**src/rtl/wb_stage_regfile.sv**
```systemverilog
// ============================================================================
//  Module  : wb_stage_regfile
//  Brief   : Writeback stage plus 32-entry register file with bypass, PC
//            redirect and retired-instruction counter.
//  Rev     : 1.0  initial release
// ============================================================================
`default_nettype none

module wb_stage_regfile #(
  parameter int XLEN  = 32,
  parameter int NREGS = 32,
  parameter int CNT_W = 64
) (
  input  logic             clk_i,
  input  logic             reset_i,
  input  logic             valid_i,
  input  logic [XLEN-1:0]  pcNext_i,
  input  logic [XLEN-1:0]  pcIn_i,
  input  logic [XLEN-1:0]  valueplusImm_i,
  input  logic [XLEN-1:0]  pcplusImm_i,
  input  logic [XLEN-1:0]  ALUResult_i,
  input  logic [XLEN-1:0]  memWrite_out2_i,
  input  logic [4:0]       rd_i,
  input  logic             pcBranch_i,
  input  logic             RegWrite_i,
  input  logic             Con_Jalr_i,
  input  logic             LoadMux_i,
  input  logic             link_i,
  input  logic [4:0]       rs1_addr_i,
  input  logic [4:0]       rs2_addr_i,
  output logic [XLEN-1:0]  rs1_data_o,
  output logic [XLEN-1:0]  rs2_data_o,
  output logic             redirect_o,
  output logic [XLEN-1:0]  redirect_pc_o,
  output logic [CNT_W-1:0] retired_o
);

  localparam int c_AW = $clog2(NREGS);

  logic [XLEN-1:0]  r_regs [NREGS];
  logic             r_redirect;
  logic [XLEN-1:0]  r_redirect_pc;
  logic [CNT_W-1:0] r_retired;

  logic             w_commit;
  logic             w_take;
  logic [XLEN-1:0]  w_wb_data;
  logic [XLEN-1:0]  w_target;
  logic             w_unused;

  // pcIn_i and the jalr target LSB are intentionally not consumed.
  assign w_unused = ^{pcIn_i, valueplusImm_i[0]};

  assign w_commit = valid_i & RegWrite_i & (rd_i != 5'd0);
  assign w_take   = valid_i & (pcBranch_i | Con_Jalr_i);

  always_comb begin
    w_wb_data = ALUResult_i;
    if (link_i)
      w_wb_data = pcNext_i;
    else if (LoadMux_i)
      w_wb_data = memWrite_out2_i;
  end

  always_comb begin
    w_target = pcplusImm_i;
    if (Con_Jalr_i)
      w_target = {valueplusImm_i[XLEN-1:1], 1'b0};
  end

  always_ff @(posedge clk_i or posedge reset_i) begin
    if (reset_i) begin
      for (int i = 0; i < NREGS; i++)
        r_regs[i] <= '0;
    end else if (w_commit) begin
      r_regs[rd_i[c_AW-1:0]] <= w_wb_data;
    end
  end

  always_ff @(posedge clk_i or posedge reset_i) begin
    if (reset_i) begin
      r_redirect    <= 1'b0;
      r_redirect_pc <= '0;
      r_retired     <= '0;
    end else begin
      r_redirect <= w_take;
      if (w_take)
        r_redirect_pc <= w_target;
      if (valid_i)
        r_retired <= r_retired + CNT_W'(1);
    end
  end

  // Same-cycle bypass lets decode see the value being committed this edge.
  always_comb begin
    rs1_data_o = r_regs[rs1_addr_i[c_AW-1:0]];
    if (rs1_addr_i == 5'd0)
      rs1_data_o = '0;
    else if (w_commit && (rd_i == rs1_addr_i))
      rs1_data_o = w_wb_data;
  end

  always_comb begin
    rs2_data_o = r_regs[rs2_addr_i[c_AW-1:0]];
    if (rs2_addr_i == 5'd0)
      rs2_data_o = '0;
    else if (w_commit && (rd_i == rs2_addr_i))
      rs2_data_o = w_wb_data;
  end

  assign redirect_o    = r_redirect;
  assign redirect_pc_o = r_redirect_pc;
  assign retired_o     = r_retired;

  a_link_load_excl: assert property (@(posedge clk_i) disable iff (reset_i)
    !(valid_i && link_i && LoadMux_i));

endmodule

`default_nettype wire

```
**config.mk**
```make
export PLATFORM = ihp-sg13g2
export DESIGN_NAME = wb_stage_regfile
export DESIGN_NICKNAME = d
export VERILOG_FILES = /design/src/rtl/wb_stage_regfile.sv
export SDC_FILE = /design/constraint.sdc
export NUM_CORES = 2
export LEC_CHECK = 0
export BUFFER_PORTS_ARGS = -buffer_cell sg13g2_buf_4
export CAP_MARGIN = 20
export CORE_MARGIN = 22
export CORE_UTILIZATION = 65
export CTS_BUF_LIST = sg13g2_buf_4
export CTS_CLUSTER_DIAMETER = 150
export DETAILED_ROUTE_END_ITERATION = 10
export GPL_ROUTABILITY_DRIVEN = 1
export PLACE_DENSITY = 0.88
export SLEW_MARGIN = 20
export SYNTH_ARGS = -nofsm -noshare
export SYNTH_HDL_FRONTEND = slang
export SYNTH_SLANG_ARGS = --single-unit
```
**constraint.sdc**
```tcl
create_clock -name clk_i -period 33.4 [get_ports clk_i]
set_clock_uncertainty 0.1 [all_clocks]
set_input_delay 3.34 -clock clk_i [delete_from_list [all_inputs] [get_ports clk_i]]
set_output_delay 3.34 -clock clk_i [all_outputs]
set_load 0.005 [all_outputs]
```
# Yosys cells after proc, flatten, opt, wreduce, memory -nomap -nowiden
# Index checks and enable logic that the tools add are counted.
# word_totals
regBits	1121
input_bits	215
out_inout_bits	161
wordCells	71
# classes
add_sub_neg	1
order_cmp	4
n_eq_ne	2
muxes	16
bitwise_logic	7
reduce_logical	6
# op_table
cell	n
$bwmux 1024	1
$mux 32	12
$bmux 32 s5	2
$demux 32 s5	1
$add 64x1->64 const B	1
$ge 6x6->1 const B	3
$not 5->6	3
$eq 5x5->1	2
$logic_not 5->1	2
$lt 6x1->1 const B	1
$reduce_bool 5->1	1
$and 1x1->1	3
$logic_and 1x1->1	3
$or 1x1->1	1

# Depth between registers and ports, before layout
# logic_depth
word_depth	6
mapped_depth	12
ltp_nobuf	6

# Least setup slack after synthesis
# OpenSTA, ideal clock, no wires.
# synth_timing
path_type	input to output
start	in rs1_addr_i[0]
end	out rs1_data_o[8]
t_arrival_ns	4.428
required_ns	29.960
slack_ns	25.532
path_stages	8
path_cell_list	buf_2 > buf_2 > buf_4 > buf_4 > mux4_1 > mux2_1 > a221oi_1 > a22oi_1
# synth_via
elab_chain_len	6
word_cells_on_any_way	9
# synth_rtl
element	line	text
from (decl)	29	input logic [4:0] rs1_addr_i,
$not 5->6 (not written as such)	96	rs1_data_o = r_regs[rs1_addr_i[c_AW-1:0]];
$bmux 32 s5	96	
$mux 32 (not written as such) (2 in a row)	96	
$mux 32	99	else if (w_commit && (rd_i == rs1_addr_i))
$mux 32 (*)	97	if (rs1_addr_i == 5'd0)
to (decl)	31	output logic [XLEN-1:0] rs1_data_o,
# Every way passes the cells marked *; elsewhere a longest branch is shown, timed or not. The select of a mux whose other input is x is not followed.

# Worst setup path after layout
# layout_timing
start	in rs2_addr_i[2]
end	out rs2_data_o[12]
# layout_via
elab_chain_len	6
word_cells_on_any_way	9
# layout_rtl
element	line	text
from (decl)	30	input logic [4:0] rs2_addr_i,
$not 5->6 (not written as such)	104	rs2_data_o = r_regs[rs2_addr_i[c_AW-1:0]];
$bmux 32 s5	104	
$mux 32 (not written as such) (2 in a row)	104	
$mux 32	107	else if (w_commit && (rd_i == rs2_addr_i))
$mux 32 (*)	105	if (rs2_addr_i == 5'd0)
to (decl)	32	output logic [XLEN-1:0] rs2_data_o,
# Marked as above.

==> impl_metrics.ini <==
[finish]
drive_above_1_share = 0.0833
utilization = 0.704
finalNetCount = 6728
antenna_cells = 0
finalInstanceArea_sq_um = 116000
fin_cells = 6522
area_growth_syn_to_layout_pct = 7.78
fill_cells = 6756

[cts]
max-clock-path-buffers = 4
cts_setup_buffers = 0
cts_resized = 0
clk_pin_slew_ns = 0.05
cts_root_buf = buf_4
cts_tree = done
clock_latency_ns = 0.63
hold_buffers = 0
ctsHtreeMaxLevel = 5
cts_buffers = 186
cts.sinks = 1089

[logic_synthesis]
ys_ff_latch = 1089
yosys_warnings = 1
netlist_instances = 5711
syn-cell-area_sq_um = 107000
ys_types = 34
ys_seq_area_frac = 0.497
syn_area_per_cell_sq_um = 18.8
ys.flop_type = dfrbpq_1
syn_nets = 5926

[routing]
wl_metal3_um = 128000
drt.antenna.violating_nets = 0
wl_metal4_um = 36600
drt_iter0_drc = 5577
wl_metal2_um = 115000
first_pass_iters = 5
avgRoutedWirePerCell_um = 43.5
wl_um = 284000
viasPerCell = 8.06
drc = 0
via_count = 52600
routed.top_layer = Metal5

[setup_path]
critical_path_required_ns = 29.96
crit_type = in2out
slowest_delay_ns = 0.35
r2r-start = retired_o[1]$_DFFE_PP0P_
r2r_cells = 8
ff2ff_setup_slack_ns = 31.27
cpLargestDelayFamily = buffers and inverters
end_kind = primary output
crit_top_cell = buf_1
path_max_fanout = 8
cp_cell_sequence = buf_4, buf_1, buf_1, buf_1, buf_1, buf_1, buf_1, buf_1, mux4_1, nand2_1, a22oi_1, nand4_1, o21ai_1, buf_4
cpMaxStageDelayCell = buf_1
reg2reg_to = retired_o[47]$_DFFE_PP0P_
worstSetupStartpointType = input port
worst-path-buf-inv = 9
worstPathArrival_ns = 6.46

[place]
place_inst = 6325
placed_cell_area_sq_um = 113000
place_hpwl_um = 219000
io_buffers = 342
gp_congestion = 0.584

[power_and_ir_drop]
ir_drop_mv = 0.727
power.leakage_uw = 3.85
power_uw = 2970
pwr_density_cell_nw_per_um2 = 25.7

[run_status]
violations = fanout limit
status = finished, violations left

[hold_path]
worstHoldPathCells = 2
holdPathEnd = redirect_pc_o[31]$_DFFE_PP0P_
hp-start = redirect_pc_o[31]$_DFFE_PP0P_
hp-class = reg2reg

[die]
tapCellCount = 0
row_count = 107
io_pins = 376
die_y_um = 450
core_sq_um = 164000
initial_core_util = 0.653
dieArea_sq_um = 203000
die_w_um = 450

[timing]
worst-slew-pin-transition_ns = 1.12
max_clock_freq_mhz = 101
period_needed_ns = 9.90
period_share = 0.297
slew_headroom = 0.553
setup_viol = 0
slew_violations = 0
fanout_violations = 1
rsz0062_at_grt = false
hold_viol_final = 0
finalSetupTns_ns = 0

[global_route]
grt_pass1_vias = 48900
grt_pass1_wl_um = 406000
overflow = 0
grt_max_degree = 17
track_usage = 0.174
antenna_found_initial = 1

[flow_run]
cap_violations = 0
==> power by group <==
part | internal (uW) | switching (uW) | total (uW)
Sequential | 1960 | 84.4 | 2050
Combinational | 193 | 208 | 402
Clock | 217 | 302 | 521
Total | 2370 | 594 | 2970
==> through the flow <==
stage          hold WS [ns]  setup WS [ns]
3_3_place_gp          0.172          23.61
3_5_place_dp          0.178          23.57
6_report              0.191          23.50
2_1_floorplan         0.168          11.53
5_1_grt               0.209          23.34
4_1_cts               0.195          23.56
==> worst register-to-register path, stage by stage (launching register included) <==
cell and delay, ns:
dfrbpq_1 0.24, and4_1 0.26, nand4_1 0.22, nor4_2 0.34, buf_1 0.20, and3_2 0.20
buf_1 0.17, nand4_1 0.16, xnor2_1 0.11
==> worst max path at each step <==
| stage | from | to | slack, ns | cells after the start |
|---|---|---|---|---|
| 2_1_floorplan | reset_i | r_regs[0]$_DFFE_PP0P_ | 11.53 | 1 |
| 3_3_place_gp | rs2_addr_i[2] | rs2_data_o[20] | 23.61 | 14 |
| 3_5_place_dp | rs2_addr_i[2] | rs2_data_o[12] | 23.57 | 14 |
| 4_1_cts | rs2_addr_i[2] | rs2_data_o[12] | 23.56 | 14 |
| 5_1_grt | rs2_addr_i[2] | rs2_data_o[12] | 23.34 | 14 |
| 6_report | rs2_addr_i[2] | rs2_data_o[12] | 23.50 | 14 |
==> logic make-up after synthesis <==
kind of cell    Yosys count  share of synthesized area
mux                     540                      0.166
xor+xnor                 74                     0.0100
compound gates         1549                      0.137
buf+inv                 693                     0.0598
simple gates           1766                      0.130
flops                  1089                      0.497
==> sequential cells by signal (all words and copies together), names as in the netlist <==
name	count
redirect_o	1
redirect_pc_o	32
r_regs	992
retired_o	64
==> cell usage after synthesis (10+ instances only) <==
cell type / n / area [sq um]
a22oi_1: 82 / 890
inv_1: 30 / 163
a21oi_1: 158 / 1430
a221oi_1: 91 / 1320
nand2b_1: 133 / 1210
dfrbpq_1: 1089 / 53300
nor3_1: 46 / 417
or2_1: 26 / 236
xnor2_1: 49 / 711
and2_1: 24 / 218
nand3_1: 50 / 454
nor4_1: 25 / 272
buf_1: 199 / 1440
a21o_1: 10 / 127
buf_2: 378 / 3430
buf_4: 76 / 1100
nor2_1: 126 / 914
nor2b_1: 81 / 735
and4_1: 14 / 203
mux4_1: 401 / 15300
nand2_1: 1186 / 8610
xor2_1: 25 / 363
nand4_1: 33 / 359
mux2_1: 139 / 2520
o21ai_1: 1208 / 11000
==> cells in the final DEF (no fill, tap or decap), types with 50 or more instances in the layout <==
| master | n |
|---|---|
| a22oi_1 | 82 |
| nand2_1 | 1186 |
| mux2_1 | 139 |
| a21oi_1 | 158 |
| nor2_1 | 126 |
| dfrbpq_1 | 1089 |
| nand3_1 | 50 |
| nor2b_1 | 81 |
| a221oi_1 | 91 |
| buf_1 | 935 |
| o21ai_1 | 1208 |
| buf_4 | 537 |
| nand2b_1 | 133 |
| mux4_1 | 401 |
==> layer usage <==
layer / track usage / up-vias
Metal4: 0.0306 / 225
Metal2: 0.393 / 24800
Metal5: 0.00537 / -
Metal1: - / 23200
Metal3: 0.282 / 4357
==> final cells by class <==
type                       instances  area, sq um  area share
sequential                      1089        53300       0.461
multi-input combinational       3929        47500       0.411
timing repair buffer            1277        11800       0.102
clock buffer                     195         2830      0.0245
inverter                          30          163     0.00141
clock inverter                     2         23.6    0.000204
No activity file was read; power rests on OpenSTA's default activity.
